**config.mk**
```make
export PLATFORM = ihp-sg13g2
export DESIGN_NAME = load_store_unit
export DESIGN_NICKNAME = d
export VERILOG_FILES = /design/src/rtl/load_store_unit.sv
export SDC_FILE = /design/constraint.sdc
export NUM_CORES = 1
export LEC_CHECK = 0
export BUFFER_PORTS_ARGS = -buffer_cell sg13g2_buf_4
export CORE_MARGIN = 24
export CORE_UTILIZATION = 40
export DETAILED_ROUTE_END_ITERATION = 10
export PLACE_DENSITY = 0.69
export SYNTH_ARGS = -nofsm -noshare
export SYNTH_HDL_FRONTEND = slang
export SYNTH_SLANG_ARGS = --single-unit
```
**constraint.sdc**
```tcl
create_clock -name clk -period 1 [get_ports clk]
set_input_delay 0.05 -clock clk [delete_from_list [all_inputs] [get_ports clk]]
set_output_delay 0.05 -clock clk [all_outputs]
set_load 0.005 [all_outputs]
```
**src/rtl/load_store_unit.sv**
```systemverilog
// Memory stage: issues one data-memory access per accepted load/store and returns a writeback record.
// Stores complete one cycle after grant, loads one cycle after rvalid, faults the cycle after accept.
module load_store_unit (
  input  logic        clk,
  input  logic        rst_n,
  input  logic        ex_valid,
  input  logic        ex_load,
  input  logic        ex_store,
  input  logic [2:0]  ex_funct3,
  input  logic [31:0] ex_addr,
  input  logic [31:0] ex_wdata,
  input  logic [4:0]  ex_rd,
  output logic        lsu_ready,
  output logic        mem_req,
  output logic        mem_we,
  output logic [31:0] mem_addr,
  output logic [3:0]  mem_wstrb,
  output logic [31:0] mem_wdata,
  input  logic        mem_gnt,
  input  logic        mem_rvalid,
  input  logic [31:0] mem_rdata,
  output logic        wb_valid,
  output logic [4:0]  wb_rd,
  output logic [31:0] wb_data,
  output logic        wb_fault
);

  typedef enum logic [1:0] {IDLE, REQ, WAIT} state_t;

  state_t      state, state_d;
  logic        mem_req_d, mem_we_d;
  logic [31:0] mem_addr_d, mem_wdata_d;
  logic [3:0]  mem_wstrb_d;
  logic        wb_valid_d, wb_fault_d;
  logic [4:0]  wb_rd_d;
  logic [31:0] wb_data_d;
  logic [2:0]  ld_funct3, ld_funct3_d;
  logic [1:0]  ld_off, ld_off_d;
  logic [4:0]  ld_rd, ld_rd_d;

  logic        accept, ld_ok, st_ok, illegal, misaligned;
  logic [3:0]  st_strb;
  logic [31:0] st_data, ld_shift, ld_ext;

  assign lsu_ready  = (state == IDLE);
  assign accept     = ex_valid && lsu_ready && (ex_load || ex_store);
  assign ld_ok      = ex_funct3 inside {3'b000, 3'b001, 3'b010, 3'b100, 3'b101};
  assign st_ok      = ex_funct3 inside {3'b000, 3'b001, 3'b010};
  assign illegal    = (ex_load && ex_store) || (ex_load && !ld_ok) || (ex_store && !st_ok);
  assign misaligned = ((ex_funct3[1:0] == 2'b01) && ex_addr[0]) ||
                      ((ex_funct3[1:0] == 2'b10) && (ex_addr[1:0] != 2'b00));

  always_comb begin
    st_strb = 4'b1111;
    st_data = ex_wdata;
    case (ex_funct3[1:0])
      2'b00: begin
        st_strb = 4'b0001 << ex_addr[1:0];
        st_data = {4{ex_wdata[7:0]}};
      end
      2'b01: begin
        st_strb = 4'b0011 << ex_addr[1:0];
        st_data = {2{ex_wdata[15:0]}};
      end
      default: ;
    endcase
  end

  // Byte offset was captured at accept; the response word is shifted down to lane 0.
  assign ld_shift = mem_rdata >> {ld_off, 3'b000};

  always_comb begin
    ld_ext = mem_rdata;
    case (ld_funct3)
      3'b000:  ld_ext = {{24{ld_shift[7]}}, ld_shift[7:0]};
      3'b001:  ld_ext = {{16{ld_shift[15]}}, ld_shift[15:0]};
      3'b100:  ld_ext = {24'd0, ld_shift[7:0]};
      3'b101:  ld_ext = {16'd0, ld_shift[15:0]};
      default: ld_ext = mem_rdata;
    endcase
  end

  always_comb begin
    state_d     = state;
    mem_req_d   = mem_req;
    mem_we_d    = mem_we;
    mem_addr_d  = mem_addr;
    mem_wstrb_d = mem_wstrb;
    mem_wdata_d = mem_wdata;
    ld_funct3_d = ld_funct3;
    ld_off_d    = ld_off;
    ld_rd_d     = ld_rd;
    wb_valid_d  = 1'b0;
    wb_fault_d  = 1'b0;
    wb_rd_d     = 5'd0;
    wb_data_d   = 32'd0;
    case (state)
      IDLE: begin
        if (accept) begin
          if (illegal || misaligned) begin
            wb_valid_d = 1'b1;
            wb_fault_d = 1'b1;
          end else begin
            state_d     = REQ;
            mem_req_d   = 1'b1;
            mem_we_d    = ex_store;
            mem_addr_d  = {ex_addr[31:2], 2'b00};
            mem_wstrb_d = ex_store ? st_strb : 4'b0000;
            mem_wdata_d = ex_store ? st_data : 32'd0;
            ld_funct3_d = ex_funct3;
            ld_off_d    = ex_addr[1:0];
            ld_rd_d     = ex_rd;
          end
        end
      end
      REQ: begin
        if (mem_gnt) begin
          mem_req_d   = 1'b0;
          mem_we_d    = 1'b0;
          mem_addr_d  = 32'd0;
          mem_wstrb_d = 4'b0000;
          mem_wdata_d = 32'd0;
          if (mem_we) begin
            state_d    = IDLE;
            wb_valid_d = 1'b1;
          end else begin
            state_d = WAIT;
          end
        end
      end
      WAIT: begin
        if (mem_rvalid) begin
          state_d    = IDLE;
          wb_valid_d = 1'b1;
          wb_rd_d    = ld_rd;
          wb_data_d  = ld_ext;
        end
      end
      default: state_d = IDLE;
    endcase
  end

  always_ff @(posedge clk or negedge rst_n) begin
    if (!rst_n) begin
      state     <= IDLE;
      mem_req   <= 1'b0;
      mem_we    <= 1'b0;
      mem_addr  <= 32'd0;
      mem_wstrb <= 4'b0000;
      mem_wdata <= 32'd0;
      ld_funct3 <= 3'd0;
      ld_off    <= 2'd0;
      ld_rd     <= 5'd0;
      wb_valid  <= 1'b0;
      wb_fault  <= 1'b0;
      wb_rd     <= 5'd0;
      wb_data   <= 32'd0;
    end else begin
      state     <= state_d;
      mem_req   <= mem_req_d;
      mem_we    <= mem_we_d;
      mem_addr  <= mem_addr_d;
      mem_wstrb <= mem_wstrb_d;
      mem_wdata <= mem_wdata_d;
      ld_funct3 <= ld_funct3_d;
      ld_off    <= ld_off_d;
      ld_rd     <= ld_rd_d;
      wb_valid  <= wb_valid_d;
      wb_fault  <= wb_fault_d;
      wb_rd     <= wb_rd_d;
      wb_data   <= wb_data_d;
    end
  end

endmodule

```
After elaboration in Yosys (flattened, before gate mapping)
Index checks and enable logic that the tools add are counted.
{"block": "word_totals", "reg_bits": 121}
{"block": "op_classes", "eq_ne": 15, "n_shift": 3, "n_mux": 40, "bitwise": 1, "n_reduce_logical": 25}
{"op": "$mux W32", "n": 8}
{"op": "$pmux W32 S2", "n": 3}
{"op": "$pmux W32 S4", "n": 1}
{"op": "$shr A32 B5 Y16", "n": 1}
{"op": "$mux W4", "n": 4}
{"op": "$pmux W4 S2", "n": 2}
{"op": "$eq A3 B3 Y1 const B", "n": 4}
{"op": "$mux W1", "n": 11}
{"op": "$mux W2", "n": 5}
{"op": "$mux W5", "n": 2}
{"op": "$reduce_and A4 Y1", "n": 2}
{"op": "$logic_and A1 B1 Y1", "n": 7}
{"op": "$eq A3 B1 Y1 const B", "n": 2}
{"op": "$logic_not A3 Y1", "n": 2}
{"op": "$ne A2 B2 Y1 const B", "n": 3}
{"op": "$pmux W2 S3", "n": 1}
{"op": "$logic_or A1 B1 Y1", "n": 5}
{"op": "$reduce_bool A5 Y1", "n": 1}
{"op": "$eq A2 B1 Y1 const B", "n": 2}
{"op": "$eq A2 B2 Y1 const B", "n": 2}
{"op": "$logic_not A2 Y1", "n": 2}
{"op": "$pmux W1 S2", "n": 2}
{"op": "$reduce_bool A2 Y1", "n": 2}
{"op": "$shl A1 B2 Y4 const A", "n": 1}
{"op": "other kinds (8)", "n": 9}

Logic depth before layout (Yosys ltp)
Gate-level depths: netlist of the first run.
{"block": "logic_depth", "depth_word": 10, "ltp_mapped": 9}

Least setup slack after synthesis of the first run
No wires, ideal clock.
{"block": "synth_timing", "kind": "register to register", "start": "reg state[1]", "end": "reg ld_funct3[1]", "setup_ps": 122, "arrival_ps": 934, "slack_ps": -56, "stages_incl_launch_ff": 8, "n_path_buf": 3, "period_less_slack_ps": 1056, "path_cell_list": "dfrbpq_1 buf_8 nor2_2 nand3b_1 nor3_2 buf_8 buf_8 mux2_1"}
{"block": "synth_between", "elab_chain_len": 4}
{"element": "start: declaration", "line_no": "30", "rtl": "state_t state, state_d;"}
{"element": "start signal: assignment", "line_no": "159", "rtl": "state <= state_d;"}
{"element": "$logic_not A2 Y1 (*)", "line_no": "45", "rtl": "assign lsu_ready = (state == IDLE);"}
{"element": "net lsu_ready", "line_no": "13", "rtl": "output logic lsu_ready,"}
{"element": "$logic_and A1 B1 Y1 (2 in series)", "line_no": "46", "rtl": "assign accept = ex_valid && lsu_ready && (ex_load || ex_store);"}
{"element": "$reduce_and A3 Y1 (no line) (*)"}
{"element": "end signal: assignment", "line_no": "165", "rtl": "ld_funct3 <= ld_funct3_d;"}
{"element": "end: declaration", "line_no": "37", "rtl": "logic [2:0] ld_funct3, ld_funct3_d;"}
Mark *: on every way through the listed nets, which the timed path passes. The rest lies on a longest branch.
A chain may end at the register's enable or synchronous reset.

Final worst setup path of the first run
{"block": "layout_timing", "start": "reg state[0]", "end": "reg mem_wdata[19]"}
{"block": "layout_between", "elab_chain_len": 5}
{"element": "$logic_not A2 Y1", "line_no": "45, 97"}
{"element": "$logic_and A1 B1 Y1 (2 in series)", "line_no": "46"}
{"element": "$ne A2 B1 Y1 (no line)"}
{"element": "$reduce_and A4 Y1 (no line)"}
{"element": "end signal: assignment", "line_no": "164", "rtl": "mem_wdata <= mem_wdata_d;"}
{"element": "end: declaration", "line_no": "18", "rtl": "output logic [31:0] mem_wdata,"}
Parallel ways exist; a longest one is shown, timed or not.

==> results.json, run 1 <==
{
  "status": "finished with violations",
  "violations": "max-fanout violations, negative setup slack",
  "drcViolationCount": 0,
  "cp.required_ns": 1.24,
  "p_int_mw": 15.3,
  "syn_area_per_cell_sq_um": 18.7,
  "maxSlewViolCount": 0,
  "postSynthCellCount": 594,
  "core_area_sq_um": 27100,
  "cts_root_buf": "buf_8",
  "insertedDiodeCount": 0,
  "p_seq_share_pct": 43.0,
  "worst_hold_slack_ns": 0.0154,
  "fillerInstances": 1163,
  "fin_setup_tns_ns": -4.17,
  "post-route-min-period_ns": 1.12,
  "wl_per_cell_um": 31.9,
  "synthFlopType": "dfrbpq_1",
  "synthTopCellsByArea": "dfrbpq_1 (52%), mux2_1 (11%), o21ai_1 (5.8%)",
  "ff_latch_area_sq_um": 5830,
  "switching_share_pct": 20.7,
  "criticalPathCategory": "reg2reg",
  "n_tap_cell": 0,
  "htreeDepth": 5,
  "p_leak_nw": 754,
  "die_w_um": 215,
  "synth_mux_area_share_pct": 10.6,
  "portBuffers": 218,
  "routed_wl_um": 33700,
  "setup_viol": 80,
  "utilization_pct": 68.6,
  "worstPathMaxFanout": 6,
  "r2r_slack_ns": -0.12,
  "synthSimpleGateAreaFrac_pct": 17.8,
  "p_clk_share_pct": 34.2,
  "fp.dieH_um": 215,
  "netlist_area_sq_um": 11100,
  "synth_warnings": 1,
  "rsz0062_at_grt": "yes",
  "path_clk_slew_ns": 0.02,
  "io_pins": 221,
  "synthToLayoutAreaGrowth_pct": 67.2,
  "num_vias": 6223,
  "dp_slack_ns": -0.114,
  "layout.nets": 1163,
  "synth_top_area_cell": "dfrbpq_1",
  "vias_per_cell": 5.88,
  "worstSetupEndpointType": "register",
  "synth_comb_area_leader": "simple AND/OR/NAND/NOR gates",
  "gp_congestion": 0.574,
  "drt_first_pass_iters": 5,
  "finalPower_mw": 19.4,
  "cts_tree": "built",
  "grt_pass1_wl_um": 48900,
  "yosysSeqAreaShare_pct": 52.5,
  "power.density_nw_per_um2": 1040,
  "cts.sinks": 119,
  "worst_slew_pin_slew_ns": 0.223,
  "grt_max_degree": 17,
  "yosys.area_share.xor_xnor_pct": 0,
  "fp-row-count": 43,
  "multi_input_area_sq_um": 4360,
  "hold_path.class": "in2reg",
  "fin_crit_sh_pct": 112,
  "grt_usage_pct": 9.58,
  "ys_top_cells_by_count": "dfrbpq_1 (119), o21ai_1 (71), mux2_1 (65), nand2_1 (65), and2_1 (56)",
  "clock.fmax_mhz": 896,
  "insertion_delay_ns": 0.38,
  "final_hold_viol_count": 0,
  "synth-compound-area-share_pct": 10.6,
  "fin_worst_skew_ns": 0.0185,
  "grt_remaining_overflow": 0,
  "drv_fanout": 1,
  "cts_max_path_buffers": 3,
  "dr.first_iter.drc_count": 397,
  "fin_ws_ns": -0.116,
  "worst_ir_drop_vdd_v": 0.0175,
  "slew_headroom_pct": 91.1,
  "drive_gt1_share_pct": 33.6,
  "p_comb_share_pct": 22.8,
  "die_area_sq_um": 46100,
  "grt_pass1_vias": 6332,
  "dp_hpwl_um": 24800,
  "numCtsBuffers": 49,
  "crit_arrival_ns": 1.35,
  "ant_nets": 0,
  "synth_seq_cells": 119,
  "synth_most_common_cell": "dfrbpq_1",
  "initial_core_util_pct": 41.0,
  "synth_top_area_share_pct": 52.5,
  "power.switching_mw": 4.02,
  "cap_violations": 0,
  "yosysUniqueCellTypes": 29,
  "cp-start-kind": "register",
  "antenna_found_initial": 0
}
[cell families (layout without fill, tap and decap cells)]
logic type / after synthesis / count (layout)
flip-flops: 119 / 119
AND/OR/NAND/NOR: 206 / 206
buffers and inverters: 79 / 543
AO/OA/AOI/OAI: 124 / 124
multiplexers: 65 / 65
other: 1 / 2
[power by group through the flow]
stage,logic (mW),registers [mW],clock network [mW]
2_1_floorplan,1.75,8.20,0
3_3_place_gp,3.83,8.34,0
3_5_place_dp,3.91,8.36,0
4_1_cts,4.21,8.33,6.66
5_1_grt,4.72,8.41,6.91
6_report,4.41,8.33,6.62
[registers in the layout, summed over array words and instances (netlist names)]
| name | flops |
|---|---|
| wb_valid | 1 |
| mem_addr | 30 |
| ld_rd | 5 |
| mem_wdata | 32 |
| mem_req | 1 |
| mem_wstrb | 4 |
| state | 2 |
| ld_funct3 | 3 |
| wb_data | 32 |
| ld_off | 2 |
| wb_fault | 1 |
| mem_we | 1 |
| wb_rd | 5 |
[per-layer routing]
metal	global-route usage, %	share of wire [%]	routed length [um]
Metal2	25.8	57	19100
Metal3	13.7	40	13700
Metal4	0.203	3.0	1000
Metal5	0	0.039	13
[path summary, 6_finish.rpt]
kind / start / to / depth (start not counted)
setup / recovery: state[0]$_DFFE_PN0P_ / mem_wdata[19]$_DFFE_PN0P_ / 8
hold / removal: ex_wdata[21] / mem_wdata[21]$_DFFE_PN0P_ / 5
setup reg to reg: state[0]$_DFFE_PN0P_ / mem_wdata[19]$_DFFE_PN0P_ / 8
hold reg to reg: ld_rd[1]$_DFFE_PN0P_ / wb_rd[1]$_DFF_PN0_ / 1
max in group asynchronous: rst_n / wb_data[9]$_DFF_PN0_ / 4
min in group asynchronous: rst_n / mem_addr[21]$_DFFE_PN0P_ / 2
[cell usage in the layout (no fill, tap or decap), drive strengths merged]
master       netlist  routed
a21o               3       3
a21oi             41      41
a221oi             8       8
a22oi              1       1
and2              56      56
buf               55     421
dfrbpq           119     119
dlygate4sd3        0      89
inv               24      33
mux2              65      65
nand2             65      65
nand2b             7       7
nand3              7       7
nand3b             6       6
nor2              11      11
nor2b              2       2
nor3               6       6
nor4               1       1
o21ai             71      71
or2                8       8
or3                1       1
or4               36      36
tielo              1       2
[what timing repair did]
item,4_1_cts,5_1_grt
resized for setup,20,36
setup buffers,11,16
hold endpoints to repair,93,1
hold buffers,88,1
pin swaps,8,17
setup endpoints to repair,77,94
gates cloned,0,0
[cell type report]
type / instances / area share, %
Sequential cell: 119 / 31.4
Tie cell: 2 / 0.0781
Timing Repair Buffer: 461 / 36.0
Multi-Input combinational cell: 395 / 23.5
Clock inverter: 9 / 0.264
Inverter: 24 / 0.723
Clock buffer: 49 / 8.09
[worst max-delay path, stage by stage (launching register included)]
cell	delay, ns
dfrbpq_2	0.18
nor2_2	0.07
buf_1	0.08
nand3_1	0.16
buf_8	0.14
buf_8	0.08
buf_4	0.07
or4_1	0.18
o21ai_1	0.04
[metrics by stage]
step	cells	instance area, sq um
after floorplan	595	11100
after global placement	889	15000
after detailed placement	889	15000
after CTS	1045	18200
after global routing	1059	18600
final	1059	18600
Power figures use the tool's default switching activity.
==> run 2: changes to the inputs <==
--- a/config.mk
+++ b/config.mk
@@ -9,7 +9,7 @@
 export CORE_MARGIN = 24
 export CORE_UTILIZATION = 40
 export DETAILED_ROUTE_END_ITERATION = 10
-export PLACE_DENSITY = 0.69
+export PLACE_DENSITY = 0.67
 export SYNTH_ARGS = -nofsm -noshare
 export SYNTH_HDL_FRONTEND = slang
 export SYNTH_SLANG_ARGS = --single-unit
==> results.json, run 2 (synthesized netlist as in run 1, its figures left out) <==
{
  "io_pins": 221,
  "cts_root_buf": "buf_8",
  "path_delay_family": "simple AND/OR/NAND/NOR gates",
  "wl_per_cell_um": 32.3,
  "htreeDepth": 5,
  "numCtsBuffers": 49,
  "p_leak_nw": 751,
  "worst_path_max_delay_cell": "dfrbpq_2",
  "p_int_mw": 15.3,
  "ant_nets": 0,
  "cp-start-kind": "register",
  "path_cells": "nor2_2 -> nand3b_1 -> nor3_2 -> buf_2 -> buf_8 -> buf_1 -> mux2_1",
  "criticalPathCategory": "reg2reg",
  "grt_max_degree": 17,
  "crit_arrival_ns": 1.36,
  "timing.rr.start": "state[1]$_DFFE_PN0P_",
  "r2r_cells": 7,
  "worst-path-buf-inv": 3,
  "dr.first_iter.drc_count": 386,
  "drt_first_pass_iters": 5,
  "fp.dieH_um": 215,
  "maxSlewViolCount": 0,
  "worstSetupEndpointType": "register",
  "die_area_sq_um": 46100,
  "grt_remaining_overflow": 0,
  "cts_tree": "built",
  "p_seq_share_pct": 42.9,
  "portBuffers": 218,
  "fin_ws_ns": -0.112,
  "hold_path.class": "in2reg",
  "power.density_nw_per_um2": 1040,
  "antenna_found_initial": 0,
  "power.switching_mw": 4.09,
  "critPathMaxStageDelay_ns": 0.18,
  "crit_start": "state[1]$_DFFE_PN0P_",
  "critPathCapture": "mem_addr[13]$_DFFE_PN0P_",
  "status": "finished with violations",
  "cap_violations": 0,
  "core_area_sq_um": 27100,
  "layout.nets": 1173,
  "p_comb_share_pct": 22.9,
  "n_tap_cell": 0,
  "final_hold_viol_count": 0,
  "gp_congestion": 0.583,
  "drcViolationCount": 0,
  "slew_headroom_pct": 90.3,
  "post-route-min-period_ns": 1.11,
  "largestRegisters": "mem_wdata (32), wb_data (32), mem_addr (30)",
  "drv_fanout": 1,
  "insertion_delay_ns": 0.37,
  "synthToLayoutAreaGrowth_pct": 67.7,
  "regToRegEndpoint": "mem_addr[13]$_DFFE_PN0P_",
  "path_clk_slew_ns": 0.02,
  "fp-row-count": 43,
  "die_w_um": 215,
  "violations": "max-fanout violations, negative setup slack",
  "worst_slew_pin_slew_ns": 0.243,
  "rsz0062_at_grt": "yes",
  "final_cell_mix": "buf_4 (231), dfrbpq_1 (114), dlygate4sd3_1 (89), buf_1 (88), o21ai_1 (71)",
  "vias_per_cell": 5.81,
  "worst_ir_drop_vdd_v": 0.0123,
  "grt_pass1_vias": 6340,
  "p_clk_share_pct": 34.3,
  "num_vias": 6214,
  "initial_core_util_pct": 41.0,
  "fin_worst_skew_ns": 0.00475,
  "cts_max_path_buffers": 3,
  "clock.fmax_mhz": 899,
  "switching_share_pct": 21.1,
  "worst_hold_slack_ns": 0.0244,
  "routed_wl_um": 34500,
  "crit_cells": 7,
  "finalPower_mw": 19.4,
  "grt_usage_pct": 9.86,
  "setup_viol": 93,
  "insertedDiodeCount": 0,
  "fin_crit_sh_pct": 111,
  "dp_hpwl_um": 25200,
  "grt_pass1_wl_um": 50000,
  "cp.required_ns": 1.25,
  "worstPathMaxFanout": 8,
  "drive_gt1_share_pct": 34.3,
  "cts.sinks": 119,
  "r2r_slack_ns": -0.11,
  "final_common_cell": "buf_4"
}
==> run 2: cell type report <==
type,instances,area (sq um)
inverters,24,134
repair buffers,471,6700
fillers,1157,8440
clock inverters,9,49.0
multi-input cells,395,4400
clock buffers,49,1500
flip-flops and latches,119,5840
tie cells,2,14.5
==> run 2: how the worst min path moves through the flow <==
stage,start,endpoint,slack [ns],depth (start not counted)
floorplan,rst_n,ld_funct3[0]$_DFFE_PN0P_,0.15,0
global placement,mem_rdata[16],wb_data[16]$_DFF_PN0_,0.22,3
detailed placement,mem_rdata[29],wb_data[29]$_DFF_PN0_,0.23,3
CTS,ex_funct3[1],ld_funct3[1]$_DFFE_PN0P_,0.001,3
global route,ex_wdata[22],mem_wdata[22]$_DFFE_PN0P_,0.01,5
finish,ex_wdata[15],mem_wdata[15]$_DFFE_PN0P_,0.02,5
==> run 2: through the flow <==
| stage | instance area (sq um) | cells | util, % | TNS [ns] | worst slack [ns] |
|---|---|---|---|---|---|
| 4_1_cts | 18400 | 1061 | 68.1 | -4.72 | -0.0884 |
| 5_1_grt | 18600 | 1069 | 68.8 | -11.47 | -0.172 |
| 6_report | 18600 | 1069 | 68.8 | -5.93 | -0.112 |
| 3_3_place_gp | 15000 | 897 | 55.5 | -4.46 | -0.126 |
| 2_1_floorplan | 11100 | 595 | - | -2.27 | -0.0560 |
| 3_5_place_dp | 15000 | 898 | 55.5 | -6.98 | -0.161 |
==> run 2: power by group through the flow <==
stage	Clock (mW)	Combinational, mW	Sequential [mW]
2_1_floorplan	0	1.75	8.20
3_3_place_gp	0	3.79	8.32
3_5_place_dp	0	3.90	8.34
4_1_cts	6.68	4.25	8.31
5_1_grt	6.96	4.76	8.41
6_report	6.66	4.44	8.33
==> run 2: repair_timing <==
action                                 4_1_cts  5_1_grt
pin swaps                                   27       15
hold buffers                                89        0
endpoints found under the hold margin       99        0
setup buffers                               19       11
setup endpoints to repair                   93      113
gates resized for setup                     34       26
==> run 2: per-layer routing <==
layer	wire [um]	GRT usage, %
Metal5	0	0
Metal4	1430	0.328
Metal2	19500	26.8
Metal3	13600	13.8
==> run 2: tightest hold or removal path, cell delays in order <==
cell and delay, ns:
buf_4 0.06, inv_1 0.03, mux2_1 0.09, or4_1 0.08, o21ai_1 0.04
==> run 3: changes to the inputs <==
--- a/config.mk
+++ b/config.mk
@@ -5,11 +5,12 @@
 export SDC_FILE = /design/constraint.sdc
 export NUM_CORES = 1
 export LEC_CHECK = 0
+export ABC_AREA = 1
 export BUFFER_PORTS_ARGS = -buffer_cell sg13g2_buf_4
 export CORE_MARGIN = 24
 export CORE_UTILIZATION = 40
 export DETAILED_ROUTE_END_ITERATION = 10
-export PLACE_DENSITY = 0.67
+export PLACE_DENSITY = 0.68
 export SYNTH_ARGS = -nofsm -noshare
 export SYNTH_HDL_FRONTEND = slang
 export SYNTH_SLANG_ARGS = --single-unit
==> results.json, run 3 <==
{
  "status": "finished with violations",
  "violations": "max-fanout violations, negative setup slack",
  "p_leak_nw": 635,
  "path_clk_slew_ns": 0.02,
  "finalPower_mw": 19.6,
  "grt_pass1_wl_um": 46500,
  "fp.dieH_um": 208,
  "yosysSeqAreaShare_pct": 57.0,
  "power.density_nw_per_um2": 1080,
  "drive_gt1_share_pct": 37.9,
  "dpl_cell_area_sq_um": 14100,
  "grt_max_degree": 17,
  "cts.sinks": 119,
  "cts_max_path_buffers": 3,
  "dp_hpwl_um": 23200,
  "r2r_slack_ns": -0.10,
  "vias_per_cell": 5.39,
  "core_area_sq_um": 24800,
  "cap_violations": 0,
  "cts_tree": "built",
  "routed_wl_um": 31800,
  "worstPathMaxFanout": 8,
  "synthTopCellsByArea": "dfrbpq_1 (57%), o21ai_1 (9.6%), nand2_1 (7.7%)",
  "numCtsBuffers": 49,
  "die_area_sq_um": 43200,
  "insertedDiodeCount": 0,
  "fin_crit_sh_pct": 110,
  "largestRegisters": "mem_wdata (32), wb_data (32), mem_addr (30)",
  "slew_headroom_pct": 90.6,
  "n_tap_cell": 0,
  "clock.fmax_mhz": 908,
  "criticalPathCategory": "reg2reg",
  "ys_top_cells_by_count": "dfrbpq_1 (119), nand2_1 (108), o21ai_1 (108)",
  "ant_nets": 0,
  "wl_per_cell_um": 28.5,
  "worst_slew_pin_slew_ns": 0.236,
  "final_cell_mix": "buf_4 (228), dfrbpq_1 (115), o21ai_1 (108), dlygate4sd3_1 (103), inv_1 (92)",
  "portBuffers": 218,
  "dr.first_iter.drc_count": 293,
  "final_hold_viol_count": 0,
  "cp-start-kind": "register",
  "fp-row-count": 41,
  "final_common_cell": "buf_4",
  "worst_hold_slack_ns": 0.0234,
  "fillerInstances": 989,
  "cp.required_ns": 1.23,
  "gp_congestion": 0.592,
  "fin_ws_ns": -0.102,
  "io_pins": 221,
  "initial_core_util_pct": 41.3,
  "synth_top_area_cell": "dfrbpq_1",
  "crit_arrival_ns": 1.33,
  "postSynthCellCount": 637,
  "drcViolationCount": 0,
  "grt_usage_pct": 9.53,
  "grt_remaining_overflow": 0,
  "insertion_delay_ns": 0.36,
  "layout.nets": 1221,
  "post-route-min-period_ns": 1.10,
  "synth_most_common_cell": "dfrbpq_1",
  "grt_pass1_vias": 6337,
  "design_area_sq_um": 18200,
  "yosysUniqueCellTypes": 25,
  "drv_fanout": 1,
  "hold_path.class": "in2reg",
  "syn_area_per_cell_sq_um": 16.1,
  "setup_viol": 96,
  "htreeDepth": 5,
  "cts_root_buf": "buf_8",
  "synthFlopType": "dfrbpq_1",
  "synth_top_area_share_pct": 57.0,
  "synth_warnings": 1,
  "worstSetupEndpointType": "register",
  "fin_worst_skew_ns": 0.00745,
  "synth_seq_cells": 119,
  "place_inst": 937,
  "fin_cells": 1117,
  "maxSlewViolCount": 0,
  "worst_ir_drop_vdd_v": 0.0364,
  "die_w_um": 208,
  "drt_first_pass_iters": 5,
  "rsz0062_at_grt": "yes",
  "netlist_area_sq_um": 10200,
  "synthToLayoutAreaGrowth_pct": 77.6,
  "num_vias": 6023,
  "antenna_found_initial": 0
}
## run 3: changes by cell type after synthesis, sizes merged, moves of 21 or more
cell,previous run,this run
and2,56,0
inv,24,87
mux2,65,0
nand2,65,111
nand3,7,36
nor2,11,45
nor2b,2,23
o21ai,71,108
or4,36,0
## run 3: worst max-delay path, stage by stage (launching register included)
cell and delay (ns):
dfrbpq_2 0.18, nor2_2 0.06, and3_1 0.12, nand3_1 0.10, buf_4 0.13, buf_1 0.08
nor2_2 0.09, buf_8 0.11, nand2_1 0.05, o21ai_1 0.05
## run 3: where the power goes
group | total [mW] | internal, mW | switching (mW)
Combinational | 4.74 | 2.62 | 2.12
Clock | 6.61 | 4.76 | 1.85
Sequential | 8.21 | 7.81 | 0.404
## run 3: through the flow
step           TNS (ns)  util (%)  worst slack, ns
2_1_floorplan    -0.301         -          -0.0302
3_3_place_gp      -5.01      56.7          -0.0783
3_5_place_dp      -9.96      56.8           -0.292
4_1_cts           -2.26      71.1          -0.0808
5_1_grt          -11.19      73.4           -0.163
6_report          -5.37      73.4           -0.102
## run 3: cell families after synthesis
| kind of cell | after synthesis | synth area share [%] |
|---|---|---|
| buf+inv | 129 | 9.63 |
| compound gates | 160 | 14.8 |
| other cells | 1 | 0.0709 |
| simple gates | 228 | 18.5 |
| flops | 119 | 57.0 |
## run 3: cell type report
cell class | instances | area, sq um | area share [%]
inverter | 87 | 506 | 2.79
timing repair buffer | 463 | 6600 | 36.3
tie | 2 | 14.5 | 0.0799
clock buffer | 49 | 1500 | 8.28
sequential | 119 | 5840 | 32.1
clock inverter | 9 | 49.0 | 0.270
multi-input combinational | 388 | 3670 | 20.2
## run 3: routing by layer
metal   wire (um)  GRT usage, %  up-vias
Metal3      14000          15.0      123
Metal4        891         0.329        0
Metal1          -             -     3119
Metal2      16900          23.8     2781
Metal5          0             0        -
## run 3: worst paths after layout
check                                     start                  endpoint  cells after the start
max                        state[0]$_DFFE_PN0P_  mem_wdata[2]$_DFFE_PN0P_                      9
min                                  ex_addr[0]     ld_off[0]$_DFFE_PN0P_                      4
max reg2reg                state[0]$_DFFE_PN0P_  mem_wdata[2]$_DFFE_PN0P_                      9
min reg2reg                ld_rd[0]$_DFFE_PN0P_        wb_rd[0]$_DFF_PN0_                      1
max in group asynchronous                 rst_n  mem_addr[17]$_DFFE_PN0P_                      4
min in group asynchronous                 rst_n   mem_addr[6]$_DFFE_PN0P_                      3
## run 3: timing repair
| action | CTS | global route |
|---|---|---|
| setup endpoints to repair | 99 | 109 |
| hold buffers | 103 | 0 |
| setup buffers | 10 | 12 |
| resized for setup | 44 | 81 |
| hold endpoints to repair | 108 | 0 |
| pin swaps | 9 | 27 |
